File: config.mk
export PLATFORM = asap7
export DESIGN_NAME = dma_arsched
export DESIGN_NICKNAME = d
export VERILOG_FILES = /design/src/rtl/dport_pkg.sv /design/src/rtl/dma_arsched_len.sv /design/src/rtl/dma_arsched.sv
export SDC_FILE = /design/constraint.sdc
export NUM_CORES = 1
export LEC_CHECK = 0
export BUFFER_PORTS_ARGS = -buffer_cell BUFx2_ASAP7_75t_R
export CAP_MARGIN = 10
export CORE_AREA = 1 1 24.5 24.7
export CORNER = TC
export CTS_CLUSTER_DIAMETER = 20
export DETAILED_ROUTE_END_ITERATION = 6
export DIE_AREA = 0 0 25.5 25.7
export PLACE_DENSITY = 0.61
export SLEW_MARGIN = 15
export SYNTH_ARGS = -nofsm -noshare
export SYNTH_HDL_FRONTEND = slang
export SYNTH_HIERARCHICAL = 1
export SYNTH_MINIMUM_KEEP_SIZE = 0
export SYNTH_SLANG_ARGS = --single-unit
export TNS_END_PERCENT = 50
File: constraint.sdc
# times in ps, capacitances in fF
create_clock -name clk -period 2550 [get_ports clk]
set_input_delay 510 -clock clk [delete_from_list [all_inputs] [get_ports clk]]
set_output_delay 510 -clock clk [all_outputs]
set_load 2 [all_outputs]
File: src/rtl/dport_pkg.sv
// Shared definitions for the HP0 frame-buffer DMA read path:
// AXI3 encodings, scheduler state encoding and the AXI page size.
package dport_pkg;

    localparam logic [1:0] BURST_INCR = 2'b01;
    localparam logic [2:0] SIZE_8B    = 3'b011;
    localparam logic [1:0] RESP_OKAY  = 2'b00;

    localparam int PAGE_BYTES = 4096;

    typedef enum logic [1:0] {
        ST_IDLE  = 2'd0,
        ST_ISSUE = 2'd1,
        ST_WAIT  = 2'd2,
        ST_DRAIN = 2'd3
    } arsched_state_e;

endpackage

File: src/rtl/dma_arsched_len.sv
// Burst length calculator for the read-address scheduler.
// Works on 8-byte word addresses (byte address bits [31:3]).
// beats = min(BURSTLEN, words left in range, words left in the 4 KB page).
module dma_arsched_len
    import dport_pkg::*;
#(
    parameter int BURSTLEN = 16
)(
    input  logic [31:3] cur_i,
    input  logic [31:3] end_i,
    output logic [4:0]  beats_o,
    output logic [3:0]  arlen_o
);

    logic [28:0] rem_w;
    logic [9:0]  page_w;
    logic [4:0]  beats;

    // Clamp the burst by the configured maximum, the range end and the page end
    always_comb begin
        rem_w  = end_i - cur_i;
        page_w = 10'(PAGE_BYTES / 8) - {1'b0, cur_i[11:3]};
        beats  = 5'(BURSTLEN);
        if (rem_w < 29'(beats)) begin
            beats = rem_w[4:0];
        end
        if (page_w < 10'(beats)) begin
            beats = page_w[4:0];
        end
        beats_o = beats;
        arlen_o = beats[3:0] - 4'd1;
    end

endmodule

File: src/rtl/dma_arsched.sv
// Read-address scheduler for the HP0 frame-buffer DMA path (clk = fclk[0]).
// Walks [addrstart, addrend) per frame-start pulse, issuing AXI3 INCR bursts
// under FIFO almost-full back-pressure, an outstanding-burst cap and 4 KB
// page limits. R-channel completions (rlast) retire outstanding bursts.
// Optional build macro: ARSCHED_STATS_EN enables the nbursts/nstall counters;
// without it both outputs are tied to zero.
module dma_arsched
    import dport_pkg::*;
#(
    parameter int          BURSTLEN = 16,
    parameter int          MAXOUT   = 4,
    parameter logic [11:0] ARID     = 12'h000
)(
    input  logic        clk,
    input  logic        resetn,
    input  logic        start,
    input  logic [31:0] addrstart,
    input  logic [31:0] addrend,
    input  logic        fifoalfull,
    output logic [31:0] araddr,
    output logic [3:0]  arlen,
    output logic [2:0]  arsize,
    output logic [1:0]  arburst,
    output logic [11:0] arid,
    output logic        arvalid,
    input  logic        arready,
    input  logic        rvalid,
    input  logic        rlast,
    input  logic [1:0]  rresp,
    output logic        busy,
    output logic        done,
    output logic        err,
    output logic [15:0] nbursts,
    output logic [15:0] nstall
);

    localparam logic [3:0] MAXOUT_C = 4'(MAXOUT);

    arsched_state_e state_q;
    logic [31:3]    cur_q, endw_q;      // active range, word addresses
    logic [31:3]    ncur_q, nend_q;     // range latched by a mid-frame restart
    logic [31:0]    araddr_q;
    logic [3:0]     arlen_q;
    logic           arvalid_q, busy_q, done_q, err_q;
    logic [3:0]     out_q;

    logic [31:3]    start_w, endin_w, cur_step;
    logic [4:0]     beats;
    logic [3:0]     len_w;
    logic           ar_hs, r_done, uflow, resp_bad, can_issue, range_empty;
    logic           unused_lowbits;

    // Byte-offset bits of the range inputs are ignored; bursts are 8-byte aligned
    assign start_w        = addrstart[31:3];
    assign endin_w        = addrend[31:3];
    assign unused_lowbits = ^{addrstart[2:0], addrend[2:0]};

    assign range_empty = (start_w >= endin_w);
    assign ar_hs       = arvalid_q && arready;
    assign r_done      = rvalid && rlast;
    assign uflow       = r_done && !ar_hs && (out_q == 4'd0);
    assign resp_bad    = rvalid && (rresp != RESP_OKAY);
    // Requiring !arvalid_q also yields the idle cycle after each handshake
    assign can_issue   = !arvalid_q && !fifoalfull && (out_q < MAXOUT_C);
    assign cur_step    = cur_q + 29'(beats);

    dma_arsched_len #(
        .BURSTLEN (BURSTLEN)
    ) u_len (
        .cur_i   (cur_q),
        .end_i   (endw_q),
        .beats_o (beats),
        .arlen_o (len_w)
    );

    // Outstanding-burst count: +1 per AR handshake, -1 per rlast, clamped at 0
    always_ff @(posedge clk or negedge resetn) begin
        if (!resetn) begin
            out_q <= 4'd0;
        end else begin
            case ({ar_hs, r_done})
                2'b10:   out_q <= out_q + 4'd1;
                2'b01:   if (out_q != 4'd0) out_q <= out_q - 4'd1;
                default: out_q <= out_q;
            endcase
        end
    end

    // Frame sequencing: range latch, burst issue/hold, done/err and restarts
    always_ff @(posedge clk or negedge resetn) begin
        if (!resetn) begin
            state_q   <= ST_IDLE;
            cur_q     <= '0;
            endw_q    <= '0;
            ncur_q    <= '0;
            nend_q    <= '0;
            araddr_q  <= '0;
            arlen_q   <= '0;
            arvalid_q <= 1'b0;
            busy_q    <= 1'b0;
            done_q    <= 1'b0;
            err_q     <= 1'b0;
        end else begin
            done_q <= 1'b0;
            if (ar_hs) begin
                arvalid_q <= 1'b0;
            end

            if (start && (state_q != ST_IDLE)) begin
                // Restart: let any in-flight AR finish, issue nothing, drain
                ncur_q  <= start_w;
                nend_q  <= endin_w;
                err_q   <= 1'b0;
                state_q <= ST_DRAIN;
            end else begin
                case (state_q)
                    ST_IDLE: begin
                        if (start) begin
                            err_q <= 1'b0;
                            if (range_empty) begin
                                err_q  <= 1'b1;
                                done_q <= 1'b1;
                            end else begin
                                cur_q   <= start_w;
                                endw_q  <= endin_w;
                                busy_q  <= 1'b1;
                                state_q <= ST_ISSUE;
                            end
                        end
                    end
                    ST_ISSUE: begin
                        if (ar_hs) begin
                            cur_q <= cur_step;
                            if (cur_step == endw_q) begin
                                state_q <= ST_WAIT;
                            end
                        end else if (can_issue) begin
                            arvalid_q <= 1'b1;
                            araddr_q  <= {cur_q, 3'b000};
                            arlen_q   <= len_w;
                        end
                    end
                    ST_WAIT: begin
                        if (out_q == 4'd0) begin
                            done_q  <= 1'b1;
                            busy_q  <= 1'b0;
                            state_q <= ST_IDLE;
                        end
                    end
                    ST_DRAIN: begin
                        if (!arvalid_q && (out_q == 4'd0)) begin
                            if (ncur_q >= nend_q) begin
                                err_q   <= 1'b1;
                                done_q  <= 1'b1;
                                busy_q  <= 1'b0;
                                state_q <= ST_IDLE;
                            end else begin
                                cur_q   <= ncur_q;
                                endw_q  <= nend_q;
                                state_q <= ST_ISSUE;
                            end
                        end
                    end
                    default: state_q <= ST_IDLE;
                endcase
            end

            // Error sources are sticky and win over the clear from a start
            if (resp_bad || uflow) begin
                err_q <= 1'b1;
            end
        end
    end

    assign araddr  = araddr_q;
    assign arlen   = arlen_q;
    assign arvalid = arvalid_q;
    assign arsize  = SIZE_8B;
    assign arburst = BURST_INCR;
    assign arid    = ARID;
    assign busy    = busy_q;
    assign done    = done_q;
    assign err     = err_q;

`ifdef ARSCHED_STATS_EN
    logic [15:0] nbursts_q, nstall_q;
    logic        stall;

    assign stall = (state_q == ST_ISSUE) && !arvalid_q &&
                   (fifoalfull || (out_q >= MAXOUT_C));

    // Per-frame statistics, cleared by every accepted start, saturating
    always_ff @(posedge clk or negedge resetn) begin
        if (!resetn) begin
            nbursts_q <= 16'd0;
            nstall_q  <= 16'd0;
        end else if (start) begin
            nbursts_q <= 16'd0;
            nstall_q  <= 16'd0;
        end else begin
            if (ar_hs && (nbursts_q != 16'hFFFF)) nbursts_q <= nbursts_q + 16'd1;
            if (stall && (nstall_q != 16'hFFFF))  nstall_q  <= nstall_q + 16'd1;
        end
    end

    assign nbursts = nbursts_q;
    assign nstall  = nstall_q;
`else
    assign nbursts = 16'd0;
    assign nstall  = 16'd0;
`endif

endmodule

# Word level (Yosys, flattened, before mapping)

Index checks and enable logic that the tools add are counted.

Flip-flop bits (word level): 159
Bits of input ports: 73
Output and inout bits: 89
Logic and storage cells: 126

Add/subtract/negate cells: 6
$lt $le $gt $ge: 5
Equal/unequal tests: 23
Mux-type cells: 48
Bitwise operators: 2
Reduce and logical (&&, ||, !) cells: 30

Operator list:

| kind                    | count |
|---|---|
| $mux W29                | 9 |
| $pmux W29 S3            | 1 |
| $ge A29 B29 Y1          | 2 |
| $pmux W29 S2            | 1 |
| $add A29 B5 Y29         | 1 |
| $eq A29 B29 Y1          | 1 |
| $lt A29 B5 Y1 const B   | 1 |
| $sub A29 B29 Y29        | 1 |
| $mux W1                 | 22 |
| $ne A3 B3 Y1 const B    | 6 |
| $ne A2 B2 Y1 const B    | 8 |
| $mux W2                 | 7 |
| $reduce_and A7 Y1       | 2 |
| $ne A4 B4 Y1 const B    | 3 |
| $reduce_and A6 Y1       | 2 |
| $lt A10 B5 Y1           | 1 |
| $mux W5                 | 2 |
| $sub A10 B9 Y10 const A | 1 |
| $logic_and A1 B1 Y1     | 9 |
| $pmux W2 S4             | 1 |
| $pmux W4 S2             | 1 |
| $reduce_and A4 Y1       | 2 |
| $reduce_bool A2 Y1      | 4 |
| $reduce_bool A4 Y1      | 2 |
| 15 further kinds        | 24 |

# Longest topological paths before layout

Gate-level depths: netlist (run 1).

Depth in word-level cells: 11
Mapped depth: 29
Mapped depth without buffers: 26

# Modules after synthesis

The synthesis (run 1) kept the hierarchy.

By module, submodules not included:

| module          | times used | cells an instance | area each (sq um) | sequential area each (sq um) |
|---|---|---|---|---|
| dma_arsched     | 1          | 1339              | 170.499           | 60.274 |
| dma_arsched_len | 1          | 428               | 47.035            | 0.000 |

# Worst setup path before layout (run 1)

OpenSTA, ideal clock, no wires.

Path type: register to register
From: register cur_q[6] in the netlist's numbering
To: register state_q[1]
Library setup time: 18.8 ps
Arrival time: 961.0 ps
Required time: 2531.2 ps
Slack: 1570.2 ps
Cell stages (with the launch flop): 29
Buffers on the path: 2
Clock period less this slack: 979.8 ps
Path through: DFFASRHQNx1 INVx2 XNOR2x2 OA211x2 OA31x2 OA211x2 BUFx6f OR2x2 XNOR2x2 AND5x1 AND5x2 AND3x4 AO22x2 AO211x2 AO22x2 AO32x1 BUFx3 AND2x2 FAx1 XNOR2x2 OA21x2 OA211x2 OA211x2 AND5x1 AND5x1 AND5x2 AND5x2 OA211x2 AO21x2

Cells in the longest elaborated chain, start to end: 9
Elaborated cells on any way between the ends: 10
Classes of those cells: add/sub: 3; order compare: 2; eq/ne: 2; mux: 2; reduce/logical: 1

RTL lines:

| element                              | line                  | source |
|---|---|---|
| from (decl)                          | dma_arsched.sv:40     | `logic [31:3] cur_q, endw_q;` |
| from (signal assigned)               | dma_arsched.sv:124    | `cur_q <= start_w;` |
| from (signal assigned)               | dma_arsched.sv:133    | `cur_q <= cur_step;` |
| from (signal assigned)               | dma_arsched.sv:158    | `cur_q <= ncur_q;` |
| $sub A29 B29 Y29                     | dma_arsched_len.sv:21 | `rem_w = end_i - cur_i;` |
| $lt A29 B5 Y1                        | dma_arsched_len.sv:24 | `if (rem_w < 29'(beats)) begin` |
| $mux W5                              | dma_arsched_len.sv:24 |  |
| $lt A10 B5 Y1                        | dma_arsched_len.sv:27 | `if (page_w < 10'(beats)) begin` |
| $mux W5 *                            | dma_arsched_len.sv:27 |  |
| net beats[0]                         | dma_arsched.sv:48     | `logic [4:0] beats;` |
| $add A29 B5 Y29 *                    | dma_arsched.sv:65     | `assign cur_step = cur_q + 29'(beats);` |
| $eq A29 B29 Y1 *                     | dma_arsched.sv:134    | `if (cur_step == endw_q) begin` |
| $ne A3 B3 Y1 (no source line) *      | n/a                   |  |
| $reduce_and A6 Y1 (no source line) * | n/a                   |  |
| to (signal assigned)                 | dma_arsched.sv:127    | `state_q <= ST_ISSUE;` |
| to (signal assigned)                 | dma_arsched.sv:135    | `state_q <= ST_WAIT;` |
| to (signal assigned)                 | dma_arsched.sv:147    | `state_q <= ST_IDLE;` |
| to (decl)                            | dma_arsched.sv:39     | `arsched_state_e state_q;` |

Mark *: on every way through the listed nets, which the timed path passes. The rest lies on a longest branch.
A chain may end at the register's enable or synchronous reset.

# Final worst setup path (run 1)

From: register cur_q[13] in the netlist's numbering
To: register state_q[1]

Cells in the longest elaborated chain, start to end: 9

RTL lines:

| element                              | line |
|---|---|
| $sub A29 B29 Y29 *                   | dma_arsched_len.sv:21 |
| $lt A29 B5 Y1 *                      | dma_arsched_len.sv:24 |
| $mux W5 *                            | dma_arsched_len.sv:24 |
| $lt A10 B5 Y1                        | dma_arsched_len.sv:27 |
| $mux W5 *                            | dma_arsched_len.sv:27 |
| net beats[0]                         | dma_arsched.sv:48 |
| $add A29 B5 Y29 *                    | dma_arsched.sv:65 |
| $eq A29 B29 Y1 *                     | dma_arsched.sv:134 |
| $ne A3 B3 Y1 (no source line) *      | n/a |
| $reduce_and A6 Y1 (no source line) * | n/a |

Marks and branches as above.

==> metrics.yaml, run 1 <==
status:
  status: "completed"
logic_synthesis:
  ys_ff_latch: 159
  post-synth-top-area-cell: "DFFASRHQNx1"
  ys_top_cells_by_count: "INVx1 (241), AO21x1 (186), DFFASRHQNx1 (159), NAND2x1 (119), BUFx2 (118)"
  synth_ff_type: "DFFASRHQNx1"
  netlist_area_um2: 218
  yosys_warnings: 33
  synth_cell_type_count: 56
  synth_top_area_share_pct: 27.7
  synth.area.top_cells: "DFFASRHQNx1 (28%), XNOR2x2 (8.0%), AO21x1 (7.5%)"
  syn_avg_cell_area_um2: 0.123
  yosysMostFrequentCell: "INVx1"
  synthesis.instances: 1767
  synth-seq-area-share_pct: 27.7
  synthArstFlopShare_pct: 100
floorplanning:
  die_area_um2: 655
  die_x_um: 25.5
  io_pins: 162
  rows: 87
  die_h_um: 25.7
  initial_core_util_pct: 39.5
  coreArea_um2: 551
sta:
  timing.final.crit_share_pct: 42.5
  hold_viol: 0
  setup_slack_ps: 1467
  setup_viol: 0
  slew_violations: 0
  hold_ws_ps: 63.1
  fmax_mhz: 924
  setup_tns_ps: 0
  slew_headroom_pct: 31.5
  period_minus_slack_ps: 1083
  rsz0062_at_grt: "no"
  skew_ps: 7.83
  worst_pin_slew_ps: 219
pwr:
  ir_worst_vdd_mv: 0.874
  pwr-share-seq_pct: 21.5
  p_int_w: 0.000444
  swShare_pct: 44.1
  p_switching_w: 0.000350
  pwr-share-comb_pct: 67.1
  p_total_w: 0.000794
  p_leak_nw: 164
  pwr-share-clk_pct: 11.4
  p_per_area_mw_per_mm2: 3330
detailed_routing:
  wl_per_cell_um: 2.43
  drt-initial-drc-count: 458
  drt_wl_total_um: 5270
  post-route-drc-count: 0
  vias: 16700
  vias_per_cell: 7.69
  firstDrtPassIters: 4
  ant_nets: 0
clocking:
  cts_tree: "done"
  cts_max_level: 4
  clock_path_buffers: 2
  cts_buffers: 17
  clk_pin_slew_ps: 14
  cts.root.buffer_cell: "BUFx8"
  cts_setup_buffers: 0
  cts_hold_buf: 0
  cts.sinks: 159
  clk_latency_ps: 83
  cts-resized-gates: 0
cells_and_area:
  final_cell_area_um2: 238
  area_delta_synth_final_pct: 9.58
  drive_gt1_share_pct: 32.6
  n_antenna_cell: 0
  nets: 2054
placement:
  placed_cell_area_um2: 230
  dp_hpwl_um: 4130
  globalplace.congestion: 0.613
  dp_slack_ps: 1486
  portBuffers: 103
critical_path:
  crit_start: "cur_q[13]$_DFFE_PN0P_"
  crit_type: "flip-flop to flip-flop"
  r2r_setup_slack_ps: 1467
  cp-endpoint: "state_q[1]$_DFFE_PN0P_"
  critPathMaxFanout: 9
  crit_path_start_kind: "flip-flop"
  end_kind: "flip-flop"
  arrival_ps: 1143
  r2r-start: "cur_q[13]$_DFFE_PN0P_"
  r2r_end: "state_q[1]$_DFFE_PN0P_"
  required_ps: 2610
  reg2reg_depth: 26
run:
  cap_violations: 0
grt:
  grt_max_degree: 91
  grt_usage_pct: 9.60
  grt_pass1_vias: 14800
  grt_pass1_wl_um: 8060
  globalRouteOverflowTotal: 0
hold_path:
  hp-class: "flip-flop to flip-flop"
  hold_depth: 1
cell usage in the layout (no fill, tap or decap), types with 19 or more instances in the layout:
cell type	count
AOI21x1	35
OAI21x1	25
INVx1	241
AND3x1	102
OR3x1	48
TIELOx1	49
AO32x1	22
OR4x1	24
NOR2x1	60
MAJx2	26
OA211x2	66
AO221x1	20
OR2x2	40
XOR2x2	19
TIEHIx1	162
AO21x1	186
BUFx2	102
XNOR2x2	108
AND2x2	88
NAND2x1	119
OA21x2	95
DFFASRHQNx1	159
per-stage QoR:
stage | instances | utilization (%)
after floorplan | 1976 | -
after global placement | 2134 | 41.9
after detailed placement | 2134 | 41.9
after CTS | 2166 | 43.3
after global routing | 2166 | 43.3
final | 2166 | 43.3
worst max-delay path: stages, from the launching register on:
cell and delay, ps:
DFFASRHQNx1 96, INVx1 66, XNOR2x2 57, AND2x2 30, AO32x1 30, AO32x1 40
OR3x1 37, XNOR2x2 31, OA21x2 22, AND5x2 47, AND3x4 38, AO22x2 26
AO211x2 31, AO22x2 29, AO32x1 44, AND2x2 31, FAx1 70, XNOR2x2 43
OA21x2 22, OA211x2 25, OA211x2 27, AND5x1 41, AND5x1 42, AND5x2 37
AND5x2 42, OA211x2 29, AO21x2 16
worst min path at each step:
stage                               start                    end  slack (ps)
floorplan           cur_q[31]$_DFFE_PN0P_  cur_q[31]$_DFFE_PN0P_          61
global placement    cur_q[31]$_DFFE_PN0P_  cur_q[31]$_DFFE_PN0P_          63
detailed placement  cur_q[31]$_DFFE_PN0P_  cur_q[31]$_DFFE_PN0P_          63
CTS                 cur_q[31]$_DFFE_PN0P_  cur_q[31]$_DFFE_PN0P_          63
global route        cur_q[31]$_DFFE_PN0P_  cur_q[31]$_DFFE_PN0P_          66
finish              cur_q[31]$_DFFE_PN0P_  cur_q[31]$_DFFE_PN0P_          63
layout make-up:
type	instances	area (um2)
Fill cell	2873	312
Multi-Input combinational cell	1228	136
Sequential cell	159	60.3
Inverter	244	10.7
Tie cell	211	9.23
Timing Repair Buffer	118	8.97
Clock buffer	22	6.30
Tap cell	174	5.07
Clock inverter	10	1.68
metal layers:
metal,routed length (um),share of wire [%],vias up,GRT usage [%]
M1,-,-,6253,-
M2,2210,42,9377,23.9
M3,2520,48,890,18.7
M4,390,7.4,137,1.89
M5,141,2.7,0,2.43
M6,0,0,0,0
M7,0,0,-,0
cell families (layout without fill, tap and decap cells):
| family | after synthesis | count (layout) | share of synthesized area [%] |
|---|---|---|---|
| AOI/OAI and AO/OA | 538 | 538 | 28.5 |
| xor gates and xnor gates | 132 | 132 | 9.77 |
| adders and majority gates | 28 | 28 | 1.76 |
| buffers and inverters | 378 | 394 | 9.67 |
| DFF | 159 | 159 | 27.7 |
| other | 2 | 211 | 0.0402 |
| and+or+nand+nor | 530 | 530 | 22.6 |
sequential cells by signal, summed over array words and instances (netlist names), 2 cells and up:
name / flops
nend_q: 29
out_q: 4
araddr: 29
state_q: 2
ncur_q: 29
endw_q: 29
arlen: 4
cur_q: 29
power groups by stage:
| stage | Combinational (W) | Clock (W) | Sequential, W |
|---|---|---|---|
| after floorplan | 0.000481 | 0 | 0.000160 |
| after global placement | 0.000526 | 0 | 0.000171 |
| after detailed placement | 0.000530 | 0 | 0.000172 |
| after CTS | 0.000531 | 0.0000920 | 0.000170 |
| after global routing | 0.000556 | 0.0000944 | 0.000173 |
| final | 0.000533 | 0.0000908 | 0.000171 |
(Power assumes the default switching activity.)
==> inputs of run 2 (changes only) <==
- PLACE_DENSITY: 0.61 -> 0.63
- clock period: 2550 -> 900 ps (I/O delays scaled with it)
==> run 2 against run 1 <==
Effect of this change:
- the flow now finishes with violations (setup timing)
- largest power group unchanged
- highest routed layer unchanged
- setup slack lost 1500 ps
- via count grew 6.4%
- sequential share of layout area shrank 2.0 points
==> metrics.yaml, run 2 (synthesis results as in run 1) <==
status:
  status: "complete, but fails checks"
  violations: "setup timing"
detailed_routing:
  vias_per_cell: 7.40
  wl_per_cell_um: 2.31
  drt-initial-drc-count: 564
  post-route-drc-count: 0
  firstDrtPassIters: 4
  drt_wl_total_um: 5540
  vias: 17700
  ant_nets: 0
floorplanning:
  die_h_um: 25.7
  die_area_um2: 655
  rows: 87
  initial_core_util_pct: 39.5
  die_x_um: 25.5
  coreArea_um2: 551
  io_pins: 162
hold_path:
  hold_depth: 1
  hp-class: "flip-flop to flip-flop"
  hp-start: "cur_q[31]$_DFFE_PN0P_"
  hold-path-endpoint: "cur_q[31]$_DFFE_PN0P_"
grt:
  grt_pass1_vias: 16000
  use_m4_pct: 1.80
  grt_pass1_wl_um: 8500
  globalRoutem2Util_pct: 25.0
  grt_usage_pct: 10.1
  globalRouteOverflowTotal: 0
  grtUsagem3_pct: 20.0
  grt_max_degree: 95
  top_usage_layer: "M2"
sta:
  period_minus_slack_ps: 944
  setup_slack_ps: -43.9
  hold_viol: 0
  setup_viol: 3
  skew_ps: 7.46
  slew_violations: 0
  fmax_mhz: 1060
  rsz0062_at_grt: "yes"
  timing.final.crit_share_pct: 105
  slew_headroom_pct: 29.7
  worst_pin_slew_ps: 225
critical_path:
  critPathMaxFanout: 6
  critPathSlowestCell: "DFFASRHQNx1"
  r2r-start: "endw_q[6]$_DFFE_PN0P_"
  crit_type: "flip-flop to flip-flop"
  crit_start: "endw_q[6]$_DFFE_PN0P_"
  crit_top_cell: "OA211x2"
  critPathBufInv: 2
  cpPeakStageDelay_ps: 66
  arrival_ps: 1003
  crit_path_start_kind: "flip-flop"
  reg2reg_depth: 27
  r2r_end: "state_q[1]$_DFFE_PN0P_"
  end_kind: "flip-flop"
  cpLargestDelayFamily: "compound AO/OA/AOI/OAI gates"
  r2r_setup_slack_ps: -44
  required_ps: 959
pwr:
  p_leak_nw: 194
  ir_worst_vdd_mv: 2.55
  swShare_pct: 41.8
  pwr-share-seq_pct: 18.2
  pwr-share-comb_pct: 71.6
  p_per_area_mw_per_mm2: 9620
  pwr-share-clk_pct: 10.2
  p_switching_w: 0.00104
  p_int_w: 0.00145
  p_total_w: 0.00249
cells_and_area:
  final_cell_mix: "BUFx3 (239), INVx1 (238), AO21x1 (186)"
  fin_util_pct: 47.0
  drive_gt1_share_pct: 39.7
  area_delta_synth_final_pct: 18.8
  nets: 2282
  final_common_cell: "BUFx3"
  n_antenna_cell: 0
  fillers: 2879
clocking:
  clk_pin_slew_ps: 14
  cts.root.buffer_cell: "BUFx8"
  cts_hold_buf: 0
  cts_tree: "done"
  clk_latency_ps: 82
  cts.sinks: 159
  cts_max_level: 4
  cts_buffers: 17
  clock_path_buffers: 2
placement:
  portBuffers: 103
  globalplace.congestion: 0.606
  dp_hpwl_um: 4430
run:
  cap_violations: 0
run 2: cell types whose count changed in the layout (fill, tap and decap cells not counted), sizes merged:
cell / change
BUF: +232
INV: -3
CKINVDC: -2
run 2: metal layers:
metal / vias up / routed length (um)
M3: 1047 / 2680
M1: 6710 / -
M5: 0 / 148
M6: 0 / 0
M4: 160 / 451
M7: - / 0
M2: 9803 / 2260
run 2: worst register-to-register path, stage by stage, from the launching register on:
cell,delay (ps)
DFFASRHQNx1,66
INVx2,16
XNOR2x2,37
OA211x2,35
OA31x2,30
OA211x2,42
OA21x2,33
OR4x1,35
AO32x1,34
AND5x2,34
AND3x4,35
AO22x2,28
AO211x2,29
AO22x2,30
AO32x1,37
AND2x4,23
FAx1,54
BUFx3,24
XNOR2x2,29
OA21x2,21
OA211x2,25
OA211x2,26
AND5x1,36
AND5x1,39
AND5x2,36
AND5x2,39
OA211x2,30
AO21x2,16
run 2: final cells by class:
| cell class | instances | area [um2] | area share [%] |
|---|---|---|---|
| Multi-Input combinational cell | 1228 | 136 | 52.8 |
| Sequential cell | 159 | 60.3 | 23.3 |
| Timing Repair Buffer | 346 | 29.3 | 11.3 |
| Inverter | 244 | 10.8 | 4.16 |
| Tie cell | 211 | 9.23 | 3.57 |
| Clock buffer | 26 | 6.66 | 2.58 |
| Tap cell | 174 | 5.07 | 1.96 |
| Clock inverter | 5 | 0.714 | 0.276 |
run 2: power by group through the flow:
stage / combinational (W) / sequential, W / clock, W
final: 0.00178 / 0.000453 / 0.000253
after global routing: 0.00186 / 0.000460 / 0.000261
after CTS: 0.00177 / 0.000452 / 0.000255
after detailed placement: 0.00177 / 0.000456 / 0
after global placement: 0.00175 / 0.000455 / 0
after floorplan: 0.00136 / 0.000455 / 0
run 2: worst max path at each step:
stage	slack, ps	cells past startpoint	to
final	-44	27	state_q[1]$_DFFE_PN0P_
after global routing	-65	27	state_q[1]$_DFFE_PN0P_
after CTS	-40	27	state_q[1]$_DFFE_PN0P_
after detailed placement	-38	27	state_q[1]$_DFFE_PN0P_
after global placement	-34	27	state_q[1]$_DFFE_PN0P_
after floorplan	-62	28	state_q[1]$_DFFE_PN0P_
run 2: what timing repair did:
action                     in CTS  in global routing
setup buffers                   6                  4
setup endpoints to repair       5                  9
hold endpoints to repair        0                  0
pin swaps                      28                 22
resized for setup               6                  1
run 2: per-stage QoR:
step | setup TNS (ps) | setup WS, ps | cells | area [um2] | hold WS (ps)
after floorplan | -121 | -61.8 | 1976 | 227 | 60.5
after global placement | -64.7 | -33.5 | 2352 | 250 | 63.1
after detailed placement | -80.4 | -37.6 | 2352 | 250 | 62.9
after CTS | -82.3 | -39.8 | 2389 | 258 | 62.9
after global routing | -187 | -64.7 | 2393 | 258 | 65.1
final | -85.9 | -43.9 | 2393 | 258 | 63.8
==> inputs of run 3 (changes only) <==
- REMOVE_ABC_BUFFERS: unset -> 1
==> run 3 against run 2 <==
Effect of this change:
- the run still ends with setup timing unresolved
- wire length increased by 2.5%
- register-to-register slack improved by 4 ps
- highest routed layer unchanged
- sequential share of layout area decreased by 0.23 points
- flip-flop and latch count did not move
- critical endpoint unchanged
- via count up 1.1%
- global-route usage is 0.22 points higher
- clock-buffer cell count fell by 5
- sequential power about the same
- non-clock buffer count up 35
- utilization grew 0.48 points
- die area stayed put
- critical path type unchanged
==> metrics.yaml, run 3 (synthesis results as in run 1) <==
status:
  status: "complete, but fails checks"
  violations: "setup timing"
critical_path:
  r2r_setup_slack_ps: -40
  r2r_end: "state_q[1]$_DFFE_PN0P_"
  critPathMaxFanout: 6
  crit_start: "endw_q[6]$_DFFE_PN0P_"
  arrival_ps: 1003
  reg2reg_depth: 27
  crit_type: "flip-flop to flip-flop"
  required_ps: 963
  critPathBufInv: 2
  crit_top_cell: "OA211x2"
  cp.depth: 27
  end_kind: "flip-flop"
  crit_path_start_kind: "flip-flop"
  r2r-start: "endw_q[6]$_DFFE_PN0P_"
  cpPeakStageDelay_ps: 66
  cpLargestDelayFamily: "compound AO/OA/AOI/OAI gates"
  cp-endpoint: "state_q[1]$_DFFE_PN0P_"
  critPathSlowestCell: "DFFASRHQNx1"
pwr:
  pwr-share-clk_pct: 9.6
  p_leak_nw: 198
  p_int_w: 0.00148
  p_switching_w: 0.00106
  swShare_pct: 41.9
  pwr-share-comb_pct: 72.5
  pwr-share-seq_pct: 17.9
  p_per_area_mw_per_mm2: 9730
  ir_worst_vdd_mv: 2.72
clocking:
  cts.sinks: 159
  cts_hold_buf: 0
  clk_pin_slew_ps: 13
  clock_path_buffers: 2
  cts_max_level: 4
  cts_tree: "done"
  cts_buffers: 17
  clk_latency_ps: 94
  cts.root.buffer_cell: "BUFx8"
sta:
  period_minus_slack_ps: 940
  rsz0062_at_grt: "yes"
  slew_headroom_pct: 29.3
  setup_slack_ps: -40.2
  timing.final.crit_share_pct: 104
  hold_ws_ps: 64.9
  setup_viol: 2
  worst_pin_slew_ps: 226
  slew_violations: 0
  fmax_mhz: 1060
  hold_viol: 0
  skew_ps: 22.5
cells_and_area:
  final_common_cell: "BUFx3"
  fillers: 2864
  nets: 2317
  instances_no_fill: 2429
  final_cell_mix: "BUFx3 (271), INVx1 (240), AO21x1 (185)"
  area_delta_synth_final_pct: 20.0
  drive_gt1_share_pct: 40.6
  n_antenna_cell: 0
grt:
  globalRouteOverflowTotal: 0
  grt_pass1_wl_um: 8650
  grt_usage_pct: 10.3
  grt_max_degree: 100
  grt_pass1_vias: 16200
detailed_routing:
  drt-initial-drc-count: 478
  wl_per_cell_um: 2.34
  ant_nets: 0
  post-route-drc-count: 0
  vias: 17900
  vias_per_cell: 7.37
  drt-m2-wl_um: 2260
  route.m4.wl_um: 505
  firstDrtPassIters: 4
  wl_m3_um: 2770
  drt_wl_total_um: 5670
hold_path:
  hp-class: "flip-flop to flip-flop"
placement:
  numPlacedInstances: 2392
  dp_hpwl_um: 4530
  portBuffers: 103
  globalplace.congestion: 0.619
floorplanning:
  rows: 87
  coreArea_um2: 551
  die_area_um2: 655
  die_x_um: 25.5
  io_pins: 162
  die_h_um: 25.7
  initial_core_util_pct: 39.5
run:
  cap_violations: 0
-- run 3: cell count changes in the layout (fill, tap and decap cells not counted), moves of 3 or more --
cell | previous run | this run
BUFx3 | 239 | 271
INVx3 | 0 | 5
BUFx6f | 3 | 6
INVx5 | 1 | 4
-- run 3: layer usage --
metal	part of all wire [%]	GRT usage, %
M7	0	0
M6	0	0
M5	2.4	2.29
M4	8.9	2.01
M3	49	20.8
M2	40	25.2
-- run 3: metrics by stage --
stage               setup slack, ps  cell area [um2]  TNS, ps  util (%)  power, W
floorplan                     -76.1              216     -147         -   0.00177
global placement              -52.0              253    -99.0      46.0   0.00226
detailed placement            -52.5              253     -101      46.0   0.00228
CTS                           -39.1              260    -68.3      47.3   0.00253
global route                  -62.3              261     -117      47.4   0.00263
finish                        -40.2              261    -69.8      47.4   0.00254
-- run 3: cell type report --
type / instances / area, um2 / area share (%)
Timing Repair Buffer: 381 / 32.6 / 12.5
Tap cell: 174 / 5.07 / 1.94
Clock buffer: 21 / 5.96 / 2.28
Tie cell: 211 / 9.23 / 3.53
Multi-Input combinational cell: 1228 / 136 / 52.2
Clock inverter: 11 / 0.977 / 0.374
Sequential cell: 159 / 60.3 / 23.1
Inverter: 244 / 10.7 / 4.11
-- run 3: power groups by stage --
stage	clock, W	sequential, W	combinational [W]
after CTS	0.000246	0.000453	0.00183
after global placement	0	0.000455	0.00181
after floorplan	0	0.000476	0.00129
after detailed placement	0	0.000457	0.00182
after global routing	0.000253	0.000460	0.00192
final	0.000244	0.000454	0.00184
-- run 3: repair_timing --
item | CTS | global route
endpoints found under the setup margin | 2 | 6
pin swaps | 5 | 4
resized for setup | 3 | 5
setup buffers | 2 | 2
-- run 3: worst register-to-register path, stage delays in order (launching register included) --
cell         delay [ps]
DFFASRHQNx1          66
INVx1                21
XNOR2x2              38
OA211x2              35
OA31x2               29
OA211x2              41
OA21x2               33
OR4x1                37
AO32x1               32
AND5x2               34
AO31x2               28
OA31x2               27
OA21x2               32
AO22x2               32
AO32x1               34
AND2x2               24
FAx1                 48
BUFx3                25
XNOR2x2              29
OA21x2               21
OA211x2              25
OA211x2              26
AND5x1               41
AND5x1               42
AND5x2               37
AND5x2               40
OA211x2              32
AO21x2               16
-- run 3: worst min-delay path by stage --
stage | startpoint | endpoint | slack (ps) | cells after the start
6_report | cur_q[31]$_DFFE_PN0P_ | cur_q[31]$_DFFE_PN0P_ | 65 | 1
5_1_grt | cur_q[31]$_DFFE_PN0P_ | cur_q[31]$_DFFE_PN0P_ | 67 | 1
4_1_cts | cur_q[31]$_DFFE_PN0P_ | cur_q[31]$_DFFE_PN0P_ | 64 | 1
3_5_place_dp | cur_q[31]$_DFFE_PN0P_ | cur_q[31]$_DFFE_PN0P_ | 64 | 1
3_3_place_gp | cur_q[31]$_DFFE_PN0P_ | cur_q[31]$_DFFE_PN0P_ | 63 | 1
2_1_floorplan | cur_q[31]$_DFFE_PN0P_ | cur_q[31]$_DFFE_PN0P_ | 61 | 1
